**config.mk**
```make
export PLATFORM = ihp-sg13g2
export DESIGN_NAME = sobolflex_multi
export DESIGN_NICKNAME = d
export VERILOG_FILES = /design/src/rtl/sobolflex_multi_pkg.sv /design/src/rtl/sobolflex_multi_lsz.sv /design/src/rtl/sobolflex_multi.sv
export SDC_FILE = /design/constraint.sdc
export NUM_CORES = 1
export LEC_CHECK = 0
export BUFFER_PORTS_ARGS = -buffer_cell sg13g2_buf_4
export CAP_MARGIN = 10
export CORE_MARGIN = 22
export CORE_UTILIZATION = 60
export DETAILED_ROUTE_END_ITERATION = 6
export GPL_TIMING_DRIVEN = 0
export PLACE_DENSITY = 0.8
export SLEW_MARGIN = 20
export SYNTH_ARGS = -nofsm -noshare
export SYNTH_HDL_FRONTEND = slang
export SYNTH_SLANG_ARGS = --single-unit
```
**constraint.sdc**
```tcl
create_clock -name iClk -period 1.9 [get_ports iClk]
set_clock_uncertainty 0.05 [all_clocks]
set_input_delay 0.095 -clock iClk [delete_from_list [all_inputs] [get_ports iClk]]
set_output_delay 0.095 -clock iClk [all_outputs]
set_load 0.02 [all_outputs]
```
**src/rtl/sobolflex_multi_pkg.sv**
```systemverilog
// rtl/sobolflex_multi_pkg.sv - shared sizing and default direction-vector helpers for sobolflex_multi
package sobolflex_multi_pkg;

    // Select/index ports keep at least one bit so a single dimension still has a legal port.
    function automatic int sel_width(input int n);
        return (n > 1) ? $clog2(n) : 1;
    endfunction

    // Van der Corput vectors: v[k] = 1 << (bitwidth-1-k).
    function automatic logic [31:0] vdc_vector(input int bitwidth, input int k);
        return 32'h1 << (bitwidth - 1 - k);
    endfunction

endpackage

```
**src/rtl/sobolflex_multi_lsz.sv**
```systemverilog
// rtl/sobolflex_multi_lsz.sv - least-significant-zero encoder, one-hot select plus all-ones flag
module sobolflex_multi_lsz #(
    parameter int W = 8
) (
    input  logic [W-1:0] value,
    output logic [W-1:0] onehot,
    output logic         none
);

    // Adding one ripples through the trailing ones and lands on the lowest zero.
    assign onehot = ~value & (value + 1'b1);
    assign none   = &value;

endmodule

```
**src/rtl/sobolflex_multi.sv**
```systemverilog
// rtl/sobolflex_multi.sv - multi-dimensional Sobol point generator with runtime direction vectors
module sobolflex_multi
    import sobolflex_multi_pkg::*;
#(
    parameter  int BITWIDTH = 8,
    parameter  int NUMDIM   = 2,
    localparam int DIM_W    = sel_width(NUMDIM),
    localparam int IDX_W    = sel_width(BITWIDTH)
) (
    input  logic                       iClk,
    input  logic                       iRst,
    input  logic                       iEn,
    input  logic                       iClr,
    input  logic                       iReady,
    input  logic                       iDirWe,
    input  logic [DIM_W-1:0]           iDirDim,
    input  logic [IDX_W-1:0]           iDirIdx,
    input  logic [BITWIDTH-1:0]        iDirData,
    output logic                       oValid,
    output logic [NUMDIM*BITWIDTH-1:0] oRand,
    output logic [BITWIDTH-1:0]        oIdx,
    output logic                       oWrap
);

    logic [BITWIDTH-1:0]        vec [NUMDIM][BITWIDTH];
    logic [BITWIDTH-1:0]        sel;
    logic                       idx_full;
    logic [NUMDIM*BITWIDTH-1:0] step;
    logic                       advance;
    logic                       dim_ok;
    logic                       idx_ok;
    logic [DIM_W-1:0]           dim_sel;

    sobolflex_multi_lsz #(.W(BITWIDTH)) u_lsz (
        .value  (oIdx),
        .onehot (sel),
        .none   (idx_full)
    );

    assign advance = oValid & iReady;
    assign dim_ok  = (NUMDIM == 1) || (int'(iDirDim) < NUMDIM);
    assign idx_ok  = int'(iDirIdx) < BITWIDTH;
    assign dim_sel = (NUMDIM == 1) ? '0 : iDirDim;

    always_ff @(posedge iClk) begin
        if (iRst) begin
            for (int d = 0; d < NUMDIM; d++)
                for (int k = 0; k < BITWIDTH; k++)
                    vec[d][k] <= BITWIDTH'(vdc_vector(BITWIDTH, k));
        end else if (iDirWe && dim_ok && idx_ok) begin
            vec[dim_sel][iDirIdx] <= iDirData;
        end
    end

    // One-hot AND-OR select of v[d][c]; reads the registered bank, so a same-edge write is not seen.
    always_comb begin
        step = '0;
        for (int d = 0; d < NUMDIM; d++)
            for (int k = 0; k < BITWIDTH; k++)
                step[d*BITWIDTH +: BITWIDTH] = step[d*BITWIDTH +: BITWIDTH]
                                             | (vec[d][k] & {BITWIDTH{sel[k]}});
    end

    always_ff @(posedge iClk) begin
        if (iRst) begin
            oValid <= 1'b0;
            oRand  <= '0;
            oIdx   <= '0;
            oWrap  <= 1'b0;
        end else begin
            oValid <= iEn & ~iClr;
            oWrap  <= 1'b0;
            if (iClr) begin
                oRand <= '0;
                oIdx  <= '0;
            end else if (advance) begin
                if (idx_full) begin
                    oRand <= '0;
                    oIdx  <= '0;
                    oWrap <= 1'b1;
                end else begin
                    oRand <= oRand ^ step;
                    oIdx  <= oIdx + 1'b1;
                end
            end
        end
    end

endmodule

```
==> metrics.md, run 1 <==
| Metric | Value |
|---|---|
| Result of the run | finished with violations |
| Failing checks | fanout limit |
| FF+latch count, synth | 154 |
| FF-to-FF Start | oIdx[0]$_SDFFE_PP0P_ |
| Metal2 wire length | 15,700 um |
| Residual DRC | 0 |
| CTS tree | built |
| Number of unique standard cell types used by synthesis | 32 |
| Die Wd | 197 um |
| Setup total negative slack | 0 ns |
| Max-fanout violation count | 1 |
| Cell-internal power | 7.10 mW |
| Leakage power | 448 nW |
| Total of fill cells in the finished design | 934 |
| Critical Path Source | oIdx[0]$_SDFFE_PP0P_ |
| Synthesized area | 14,000 sq um |
| Routed wire length on Metal4 | 2710 um |
| Final critical path time including I/O delays and setup | 1.82 ns |
| Die footprint | 38,700 sq um |
| Final Worst Setup Slack | 0.0774 ns |
| Number of pins with negative max-slew slack in the final report | 0 |
| Synth-to-layout area growth | 28.6% |
| Pin count of the biggest net entering global routing | 17 |
| Power per cell area | 469 nW/um^2 |
| Longest individual stage delay on the worst path | 0.20 ns |
| Clock root buffer | sg13g2_buf_8 |
| Number of antenna violations at the first check in global routing | 0 |
| HP Class | input pin to flop |
| Insertion delay to the later sink of the worst-skew pair | 0.37 ns |
| Synth warnings | 1 |
| Drt first pass iters | 4 |
| End of the worst register-to-register path | oRand[5]$_SDFFE_PP0P_ |
| Wire length of the first global-routing pass | 48,100 um |
| Max-cap violations | 0 |
| IR Drop Worst-Case VDD | 12.3 mV |
| Cell with the largest stage delay on the worst path | sg13g2_dfrbpq_1 |
| Overall power of the completed layout | 8.45 mW |
| Effective utilization at floorplan | 0.607 |
| Clock network power share | 0.429 |
| Antenna-violating nets left | 0 |
| Kind of end point of the critical path | flop |
| Worst path arrival time | 2.02 ns |
| Layout net count | 1,119 |
| Clock tree sinks | 154 |
| Standard cell core area | 23,100 sq um |
| Share of total power in combinational logic | 0.041 |
| Cell count after placement | 1,033 |
| Total overflow reported by the global router | 0 |
| Capturing instance or port of the critical path | oRand[5]$_SDFFE_PP0P_ |
| Tapcells inserted | 0 |
| Fraction of power spent switching nets | 0.159 |
| Row count | 40 |
| Antenna Diode Count | 0 |
| Register-to-Register Path Depth | 11 |
| Ratio of cells with drive above 1 in the final layout | 0.125 |
| WHS | 0.0919 ns |
| Clock-pin slew on the worst setup and hold paths | 0.03 ns |
| Number of buffers created by CTS | 49 |
| Count of H-tree levels built during CTS | 5 |
| Cell-by-cell listing of the critical path | buf_8, buf_2, and4_1, buf_4, nor2b_1, buf_4, buf_8, buf_2, a22oi_1, a21oi_2, mux2_1 |
| Slack of the worst reg-to-reg path | 0.08 ns |
| Most used DFF post-synth | sg13g2_dfrbpq_1 |
| Overall routing resource usage | 0.112 |
| Chip height | 197 um |
| Via count of the first global-routing pass | 6,624 |
| Cell count after synthesis | 778 |
| Slew at the pin with the worst max-slew slack | 0.379 ns |
| I/O pin count | 44 |
| Mapped Avg Cell Area | 18.0 sq um |
| Port buffer count | 43 |
| Required @ worst endpoint | 2.10 ns |
| CTS Buffer Depth | 3 |
| # setup viols final | 0 |
| Number of vias in the routed layout | 6,804 |
| Mean routed wirelength per cell | 29.4 um |
| Critical path start-end classification | flop to flop |
| Share of the clock period used by the worst path after layout | 0.959 |
| DRC violation total after the first TritonRoute iteration | 593 |
| Fraction of the yosys area taken by sequential cells | 0.539 |
| Largest driver fanout on the critical path | 8 |
| Final Hold Vio Count | 0 |
| Overall routed net length | 32,500 um |
| Detail-routed via count per cell | 6.16 |
| Tightest slew margin relative to the limit | 0.849 |
| Fmax | 549 MHz |
| GPL Wtd Cong | 0.488 |
| CP Launch Type | flop |
| DP Wirelength | 24,900 um |
| Number of cells in the finished layout apart from fillers | 1,105 |
| Sequential Power Share | 0.530 |
| Wire length on Metal3 | 14,000 um |
| Setup slack at placement | -0.0358 ns |
| Total net switching power | 1.35 mW |
## worst min path at each step
| stage | start | endpoint | slack, ns | cells after the start |
|---|---|---|---|---|
| floorplan | iEn | oValid$_SDFF_PP0_ | 0.13 | 1 |
| global placement | iEn | oValid$_SDFF_PP0_ | 0.21 | 2 |
| detailed placement | iEn | oValid$_SDFF_PP0_ | 0.21 | 2 |
| CTS | iRst | vec[1][17]$_DFFE_PP_ | 0.06 | 5 |
| global route | iRst | vec[1][19]$_DFFE_PP_ | 0.08 | 5 |
| finish | iDirWe | vec[0][0]$_SDFFCE_PN1P_ | 0.09 | 5 |
## flip-flops by register name, summed over array words and instances (netlist names)
name and flops:
vec 128, oRand 16, oIdx 8, oValid 1, oWrap 1
## final cells by class
| class | instances | area, sq um | area share |
|---|---|---|---|
| sequential | 154 | 7540 | 0.419 |
| tie | 154 | 1120 | 0.0621 |
| clock inverter | 6 | 32.7 | 0.00181 |
| timing repair buffer | 119 | 1320 | 0.0730 |
| inverter | 6 | 32.7 | 0.00181 |
| clock buffer | 49 | 1500 | 0.0835 |
| buffer | 69 | 700 | 0.0389 |
| multi-input combinational | 548 | 5760 | 0.320 |
## power by group through the flow
| stage | clock network (mW) | logic [mW] | registers, mW |
|---|---|---|---|
| 2_1_floorplan | 0 | 0.206 | 4.50 |
| 3_3_place_gp | 0 | 0.293 | 4.51 |
| 3_5_place_dp | 0 | 0.317 | 4.51 |
| 4_1_cts | 3.63 | 0.334 | 4.48 |
| 5_1_grt | 3.78 | 0.377 | 4.48 |
| 6_report | 3.62 | 0.348 | 4.48 |
## Yosys cell counts, types with 19 or more instances
| library cell | instances | area share |
|---|---|---|
| sg13g2_dfrbpq_1 | 154 | 0.54 |
| sg13g2_o21ai_1 | 110 | 0.071 |
| sg13g2_nand3b_1 | 79 | 0.072 |
| sg13g2_nand2_1 | 49 | 0.025 |
| sg13g2_nor2b_1 | 42 | 0.027 |
| sg13g2_buf_1 | 41 | 0.021 |
| sg13g2_mux2_1 | 37 | 0.048 |
| sg13g2_nor2_1 | 37 | 0.019 |
| sg13g2_a21o_1 | 35 | 0.032 |
| sg13g2_a22oi_1 | 32 | 0.025 |
| sg13g2_a21oi_1 | 27 | 0.017 |
| sg13g2_and2_1 | 27 | 0.017 |
| sg13g2_buf_2 | 19 | 0.012 |
| sg13g2_nand3_1 | 19 | 0.012 |
## routing by layer
metal   share of wire  vias to the layer above  GRT usage
Metal5         0.0015                        -          0
Metal4          0.083                       10    0.00587
Metal3           0.43                      376      0.173
Metal2           0.48                     3096      0.283
Metal1              -                     3322          -
## cells in the final DEF, fill, tap and decap left out, types with 19 or more instances in the layout
| cell type | instances |
|---|---|
| sg13g2_dfrbpq_1 | 154 |
| sg13g2_a21o_1 | 35 |
| sg13g2_nand3b_1 | 79 |
| sg13g2_buf_2 | 22 |
| sg13g2_o21ai_1 | 110 |
| sg13g2_and2_1 | 27 |
| sg13g2_mux2_1 | 37 |
| sg13g2_nand2_1 | 49 |
| sg13g2_buf_4 | 46 |
| sg13g2_nand3_1 | 19 |
| sg13g2_tiehi | 154 |
| sg13g2_a22oi_1 | 32 |
| sg13g2_a21oi_1 | 20 |
| sg13g2_nor2b_1 | 42 |
| sg13g2_nor2_1 | 37 |
| sg13g2_buf_1 | 99 |
| sg13g2_buf_8 | 41 |
## cells by family after synthesis
logic type                after synthesis  synth area share
AOI/OAI and AO/OA                     205             0.146
xor gates and xnor gates                8           0.00829
buffers and inverters                  75            0.0520
DFF                                   154             0.539
muxes                                  37            0.0480
other                                   1          0.000518
and+or+nand+nor                       298             0.206
## critical path, delay by kind of cell (launching register included)
family | cells | cell delay [ns]
AO/OA/AOI/OAI | 2 | 0.28
buffers and inverters | 6 | 0.70
flip-flops | 1 | 0.20
multiplexers | 1 | 0.17
AND/OR/NAND/NOR | 2 | 0.30
## metrics by stage
step                      instance area (sq um)   util
final                                     18000  0.780
after global routing                      18000  0.780
after CTS                                 17900  0.776
after detailed placement                  16200  0.700
after global placement                    15700  0.682
after floorplan                           15100      -
## timing repair
action	CTS	global route
hold buffers	12	0
resized for setup	1	11
setup buffers	0	5
endpoints found under the hold margin	47	0
endpoints found under the setup margin	8	9
pin swaps	1	5
No activity file was read; power rests on OpenSTA's default activity.
==> inputs of run 2 (changes only) <==
GPL_TIMING_DRIVEN = not set   (was 0)
==> run 2 against run 1 <==
Compared with the run above: the run still ends with fanout limit unresolved; clock power barely moved; critical path depth fell by 3; die area did not move; hold slack got worse by 0.068 ns; wire length fell by 12%; design area fell by 3.0%; first-iteration DRC count fell by 32%; power fell by 0.44%; combinational power fell by 7.2%; non-clock buffer count fell by 41; register-to-register slack improved by 0.19 ns; global-route usage fell by 1.2 points; critical path type unchanged; highest routed layer unchanged.
==> metrics.md, run 2 (synthesis gave the netlist of run 1 again) <==
| Metric | Value |
|---|---|
| HP Class | input pin to flop |
| I/O pin count | 44 (unchanged) |
| Insertion delay to the later sink of the worst-skew pair | 0.37 ns (about the same) |
| Ratio of cells with drive above 1 in the final layout | 0.0930 (-0.0318) |
| Wire length on Metal3 | 12,500 um (-11%) |
| Antenna-violating nets left | 0 (unchanged) |
| Standard cell core area | 23,100 sq um (unchanged) |
| Tightest slew margin relative to the limit | 0.833 (-0.0163) |
| Number of flip-flops in the largest register | 128 (unchanged) |
| Antenna Diode Count | 0 (unchanged) |
| Leakage power | 478 nW (+6.5%) |
| Cell count after placement | 995 (-3.7%) |
| Setup total negative slack | 0 ns (unchanged) |
| Result of the run | finished with violations |
| Drt first pass iters | 5 (+1) |
| Most flop-heavy register | vec |
| Metal2 wire length | 14,500 um (-7.5%) |
| Register-to-Register Path Depth | 8 (-3) |
| Layout net count | 1,078 (-3.7%) |
| DP Wirelength | 21,900 um (-12%) |
| DRC violation total after the first TritonRoute iteration | 401 (-32%) |
| Cell-by-cell listing of the critical path | buf_1, buf_1, buf_1, buf_1, nand3_1, a22oi_1, a21oi_1, mux2_1 |
| Critical Path Most Common Cell | sg13g2_buf_1 |
| Cell depth of the worst min-delay path | 4 (-1) |
| Power per cell area | 481 nW/um^2 (+2.7%) |
| Effective utilization at floorplan | 0.607 (unchanged) |
| Worst path depth | 8 (-3) |
| Kind of end point of the critical path | flop |
| Pin count of the biggest net entering global routing | 17 (unchanged) |
| Detail-routed via count per cell | 6.03 (-2.1%) |
| Share of the clock period used by the worst path after layout | 0.860 (-0.0990) |
| Number of buffers created by CTS | 49 (unchanged) |
| Total of fill cells in the finished design | 937 (+0.32%) |
| Number of vias in the routed layout | 6,414 (-5.7%) |
| Tapcells inserted | 0 (unchanged) |
| Die Wd | 197 um (unchanged) |
| Via count of the first global-routing pass | 6,466 (-2.4%) |
| CP Launch Type | flop |
| Commonest non-fill, non-tap cells in the layout | sg13g2_dfrbpq_1, sg13g2_tiehi, sg13g2_o21ai_1 |
| Wire length of the first global-routing pass | 44,300 um (-7.9%) |
| Total overflow reported by the global router | 0 (unchanged) |
| Family with the most delay on the worst path | buffers and inverters |
| Longest individual stage delay on the worst path | 0.23 ns (+0.03 ns) |
| End-of-flow core utilization | 0.757 (-0.0236) |
| Max-fanout violation count | 1 (unchanged) |
| Final critical path time including I/O delays and setup | 1.63 ns (-0.188 ns) |
| Number of buffers inserted for hold repair after clock tree synthesis | 14 (+2) |
| IR Drop Worst-Case VDD | 5.99 mV (-51%) |
| Setup slack at placement | 0.298 ns (+0.334 ns) |
| WHS | 0.0234 ns (-0.0685 ns) |
| Row count | 40 (unchanged) |
| Max-cap violations | 0 (unchanged) |
| Routed wire length on Metal4 | 1530 um (-44%) |
| GPL Wtd Cong | 0.504 (+3.3%) |
| # setup viols final | 0 (unchanged) |
| Final Hold Vio Count | 0 (unchanged) |
| CTS Buffer Depth | 3 (unchanged) |
| Final Worst Setup Slack | 0.265 ns (+0.188 ns) |
| Clock-pin slew on the worst setup and hold paths | 0.03 ns (about the same) |
| Number of cells in the finished layout apart from fillers | 1,064 (-3.7%) |
| Registers with the most flip-flops | vec: 128 flops, oRand: 16 flops, oIdx: 8 flops |
| Slack of the worst reg-to-reg path | 0.27 ns (+0.19 ns) |
| CTS tree | built |
| Worst path arrival time | 1.84 ns (-0.18 ns) |
| Overall routed net length | 28,600 um (-12%) |
| Setup repair after global routing missed its margin | false |
| Mean routed wirelength per cell | 26.9 um (-8.6%) |
| Resize count post-CTS | 0 (-1) |
| Postcts setup bufs | 0 (unchanged) |
| Overall routing resource usage | 0.100 (-0.0118) |
| Clock tree sinks | 154 (unchanged) |
| Number of pins with negative max-slew slack in the final report | 0 (unchanged) |
| Required @ worst endpoint | 2.10 ns (about the same) |
| Slew at the pin with the worst max-slew slack | 0.419 ns (+0.0408 ns) |
| Fmax | 612 MHz (+12%) |
| Clock root buffer | sg13g2_buf_8 |
| Failing checks | fanout limit |
| Die footprint | 38,700 sq um (unchanged) |
| Port buffer count | 43 (unchanged) |
| Chip height | 197 um (unchanged) |
| Residual DRC | 0 (unchanged) |
| Largest driver fanout on the critical path | 8 (unchanged) |
| Total buffers and inverters traversed by the critical path | 4 (-2) |
| Synth-to-layout area growth | 24.7% |
| Critical path start-end classification | flop to flop |
| Number of antenna violations at the first check in global routing | 0 (unchanged) |
| Cell with the largest stage delay on the worst path | sg13g2_dfrbpq_1 |
| Count of H-tree levels built during CTS | 5 (unchanged) |
run 2: cell types whose count changed in the layout (fill, tap and decap cells not counted), sizes merged:
| cell | change |
|---|---|
| buf | -43 |
| dlygate4sd3 | +2 |
run 2: cell type report:
| cell class | count | area [sq um] | share of cell area |
|---|---|---|---|
| tie cells | 154 | 1120 | 0.0640 |
| repair buffers | 147 | 1510 | 0.0864 |
| clock buffers | 49 | 1500 | 0.0861 |
| inverters | 6 | 32.7 | 0.00187 |
| multi-input cells | 548 | 5720 | 0.328 |
| clock inverters | 6 | 32.7 | 0.00187 |
| flip-flops and latches | 154 | 7540 | 0.432 |
run 2: worst paths after layout:
| path | from | endpoint |
|---|---|---|
| max | oIdx[0]$_SDFFE_PP0P_ | oRand[8]$_SDFFE_PP0P_ |
| min reg2reg | vec[1][7]$_DFFE_PP_ | vec[1][7]$_DFFE_PP_ |
| min | iDirIdx[1] | vec[0][18]$_SDFFCE_PN1P_ |
| max reg2reg | oIdx[0]$_SDFFE_PP0P_ | oRand[8]$_SDFFE_PP0P_ |
run 2: power breakdown:
group,internal [mW],total [mW],switching [mW]
combinational,0.135,0.323,0.189
sequential,4.45,4.48,0.0299
clock,2.50,3.60,1.10
run 2: worst reg2reg max path: cells and delay by family, from the launching register on:
family,cells,stage delay (ns)
buffers and inverters,4,0.72
flip-flops,1,0.23
AO/OA/AOI/OAI,2,0.23
AND/OR/NAND/NOR,1,0.16
multiplexers,1,0.14
run 2: metrics by stage:
stage	area (sq um)	power [mW]
after floorplan	15100	4.71
after global placement	15700	4.80
after detailed placement	15700	4.81
after CTS	17500	8.41
after global routing	17500	8.60
final	17500	8.41
run 2: layer usage:
layer	part of all wire	GRT usage	up-vias
Metal2	0.51	0.252	2933
Metal1	-	-	3243
Metal5	0.00056	0	-
Metal3	0.44	0.159	236
Metal4	0.054	0.000346	2
==> inputs of run 3 (changes only) <==
HOLD_SLACK_MARGIN = 0.15   (was not set)
==> run 3 against run 2 <==
Compared with the run above: the run still ends with fanout limit unresolved; sequential cell count unchanged; non-clock buffer count is 12 higher; design area rose by 1.1%; power is 0.25% higher; clock power hardly changed; die area unchanged; register-to-register slack about the same; sequential share of layout area down 0.48 points; worst setup slack worse by 0.22 ns; critical path depth unchanged; critical path type is now input pin to flop; highest routed layer unchanged.
==> metrics.md, run 3 (synthesis gave the netlist of run 1 again) <==
| Metric | Value |
|---|---|
| Result of the run | finished with violations |
| Failing checks | fanout limit |
| End-of-flow core utilization | 0.765 (+0.00849) |
| Final critical path time including I/O delays and setup | 1.85 ns (+0.215 ns) |
| GPL Wtd Cong | 0.504 (unchanged) |
| Slew at the pin with the worst max-slew slack | 0.437 ns (+0.0172 ns) |
| Final Hold Vio Count | 0 (unchanged) |
| Synth-to-layout area growth | 26.1% |
| Power per cell area | 477 nW/um^2 (-0.87%) |
| Longest individual stage delay on the worst path | 0.46 ns (+0.23 ns) |
| Largest driver fanout on the critical path | 6 (-2) |
| Standard cell core area | 23,100 sq um (unchanged) |
| Leakage power | 470 nW (-1.6%) |
| Cell with the largest stage delay on the worst path | sg13g2_dlygate4sd3_1 |
| Pin count of the biggest net entering global routing | 17 (unchanged) |
| Max-fanout violation count | 1 (unchanged) |
| Die Wd | 197 um (unchanged) |
| Tightest slew margin relative to the limit | 0.826 (-0.00685) |
| Critical path start-end classification | input pin to flop |
| Required @ worst endpoint | 2.09 ns (about the same) |
| Port buffer count | 43 (unchanged) |
| Antenna-violating nets left | 0 (unchanged) |
| Ratio of cells with drive above 1 in the final layout | 0.0920 (-0.00104) |
| GR Util Metal3 | 0.160 (+0.00142) |
| Row count | 40 (unchanged) |
| Critical Path Most Common Cell | sg13g2_dlygate4sd3_1 |
| HP Class | flop to flop |
| Chip height | 197 um (unchanged) |
| Layout net count | 1,090 (+1.1%) |
| Mean routed wirelength per cell | 27.2 um (+1.2%) |
| Total overflow reported by the global router | 0 (unchanged) |
| Worst path arrival time | 2.04 ns (+0.20 ns) |
| IR Drop Worst-Case VDD | 5.99 mV (about the same) |
| Overall routing resource usage | 0.102 (+0.00219) |
| CTS Buffer Depth | 3 (unchanged) |
| Antenna Diode Count | 0 (unchanged) |
| # setup viols final | 0 (unchanged) |
| Insertion delay to the later sink of the worst-skew pair | 0.37 ns (about the same) |
| Clock tree sinks | 154 (unchanged) |
| Number of vias in the routed layout | 6,536 (+1.9%) |
| CP Launch Type | input pin |
| Reg area | 7540 sq um (unchanged) |
| Setup repair after global routing missed its margin | false |
| Share of the clock period used by the worst path after layout | 0.974 (+0.113) |
| I/O pin count | 44 (unchanged) |
| Kind of end point of the critical path | flop |
| Number of flip-flops in the largest register | 128 (unchanged) |
| Overall routed net length | 29,300 um (+2.3%) |
| Die footprint | 38,700 sq um (unchanged) |
| Count of H-tree levels built during CTS | 5 (unchanged) |
| Family with the most delay on the worst path | buffers and inverters |
| Detail-routed via count per cell | 6.07 (+0.77%) |
| Drt first pass iters | 5 (unchanged) |
| Wire length of the first global-routing pass | 45,300 um (+2.2%) |
| Number of buffers created by CTS | 49 (unchanged) |
| Residual DRC | 0 (unchanged) |
| Metal4 Track Usage GR | 0.00346 (+0.00311) |
| Number of antenna violations at the first check in global routing | 0 (unchanged) |
| Commonest non-fill, non-tap cells in the layout | sg13g2_dfrbpq_1, sg13g2_tiehi, sg13g2_o21ai_1 |
| Tapcells inserted | 0 (unchanged) |
| Most flop-heavy register | vec |
| Registers with the most flip-flops | vec: 128 flops, oRand: 16 flops, oIdx: 8 flops |
| Setup total negative slack | 0 ns (unchanged) |
| Fmax | 541 MHz (-12%) |
| Total of fill cells in the finished design | 920 (-1.8%) |
| WHS | 0.236 ns (+0.212 ns) |
| DP Wirelength | 21,900 um (unchanged) |
| Clock root buffer | sg13g2_buf_8 |
| Total buffers and inverters traversed by the critical path | 4 (unchanged) |
| Cell-by-cell listing of the critical path | dlygate4sd3_1, buf_4, nand2b_1, nor3_2, dlygate4sd3_1, nand2_1, dlygate4sd3_1, o21ai_1 |
| Busiest layer in global routing | Metal2 |
| DRC violation total after the first TritonRoute iteration | 458 (+14%) |
| Resize count post-CTS | 0 (unchanged) |
| Clock-pin slew on the worst setup and hold paths | 0.02 ns (about the same) |
| CTS tree | built |
| Effective utilization at floorplan | 0.607 (unchanged) |
| Metal2 Use GR | 0.257 (+0.00507) |
| Postcts setup bufs | 0 (unchanged) |
| Area used by multi-input combinational logic | 5720 sq um (unchanged) |
| Max-cap violations | 0 (unchanged) |
| Via count of the first global-routing pass | 6,583 (+1.8%) |
| Number of pins with negative max-slew slack in the final report | 0 (unchanged) |
-- run 3: metrics by stage --
stage	cells	total power [mW]	area (sq um)	setup WS, ns
after floorplan	931	4.71	15100	0.508
after detailed placement	995	4.81	15700	0.298
after CTS	1076	8.42	17700	0.178
final	1076	8.43	17700	0.0502
after global routing	1076	8.62	17700	0.0128
after global placement	995	4.80	15700	0.340
-- run 3: worst paths after layout --
path | startpoint | endpoint | slack, ns | cells past startpoint
hold / removal | vec[1][7]$_DFFE_PP_ | vec[1][7]$_DFFE_PP_ | 0.24 | 2
hold reg to reg | vec[1][7]$_DFFE_PP_ | vec[1][7]$_DFFE_PP_ | 0.24 | 2
setup reg to reg | oIdx[0]$_SDFFE_PP0P_ | oRand[12]$_SDFFE_PP0P_ | 0.28 | 8
setup / recovery | iRst | vec[0][18]$_SDFFCE_PN1P_ | 0.05 | 8
-- run 3: layer usage --
| layer | share of wire | wire, um | up-vias |
|---|---|---|---|
| Metal1 | - | - | 3266 |
| Metal2 | 0.51 | 15100 | 3016 |
| Metal3 | 0.43 | 12700 | 242 |
| Metal4 | 0.050 | 1470 | 12 |
| Metal5 | 0.0025 | 74 | - |
-- run 3: final cells by class --
cell class | count | area share
clock buffers | 49 | 0.0852
clock inverters | 6 | 0.00185
inverters | 6 | 0.00185
multi-input cells | 548 | 0.324
flip-flops and latches | 154 | 0.427
tie cells | 154 | 0.0633
repair buffers | 159 | 0.0966
-- run 3: what timing repair did --
item                                    4_1_cts  5_1_grt
hold buffers                                 26        0
endpoints found under the setup margin        0        0
hold endpoints to repair                     95        0
-- run 3: worst min-delay path: stages (launching register included) --
cell and delay [ns]:
sg13g2_dfrbpq_1 0.17, sg13g2_nand2_1 0.04, sg13g2_o21ai_1 0.04
-- run 3: power breakdown --
group | total, mW | internal, mW | switching (mW)
logic | 0.338 | 0.145 | 0.193
clock network | 3.61 | 2.50 | 1.11
registers | 4.48 | 4.45 | 0.0305
total | 8.43 | 7.10 | 1.33
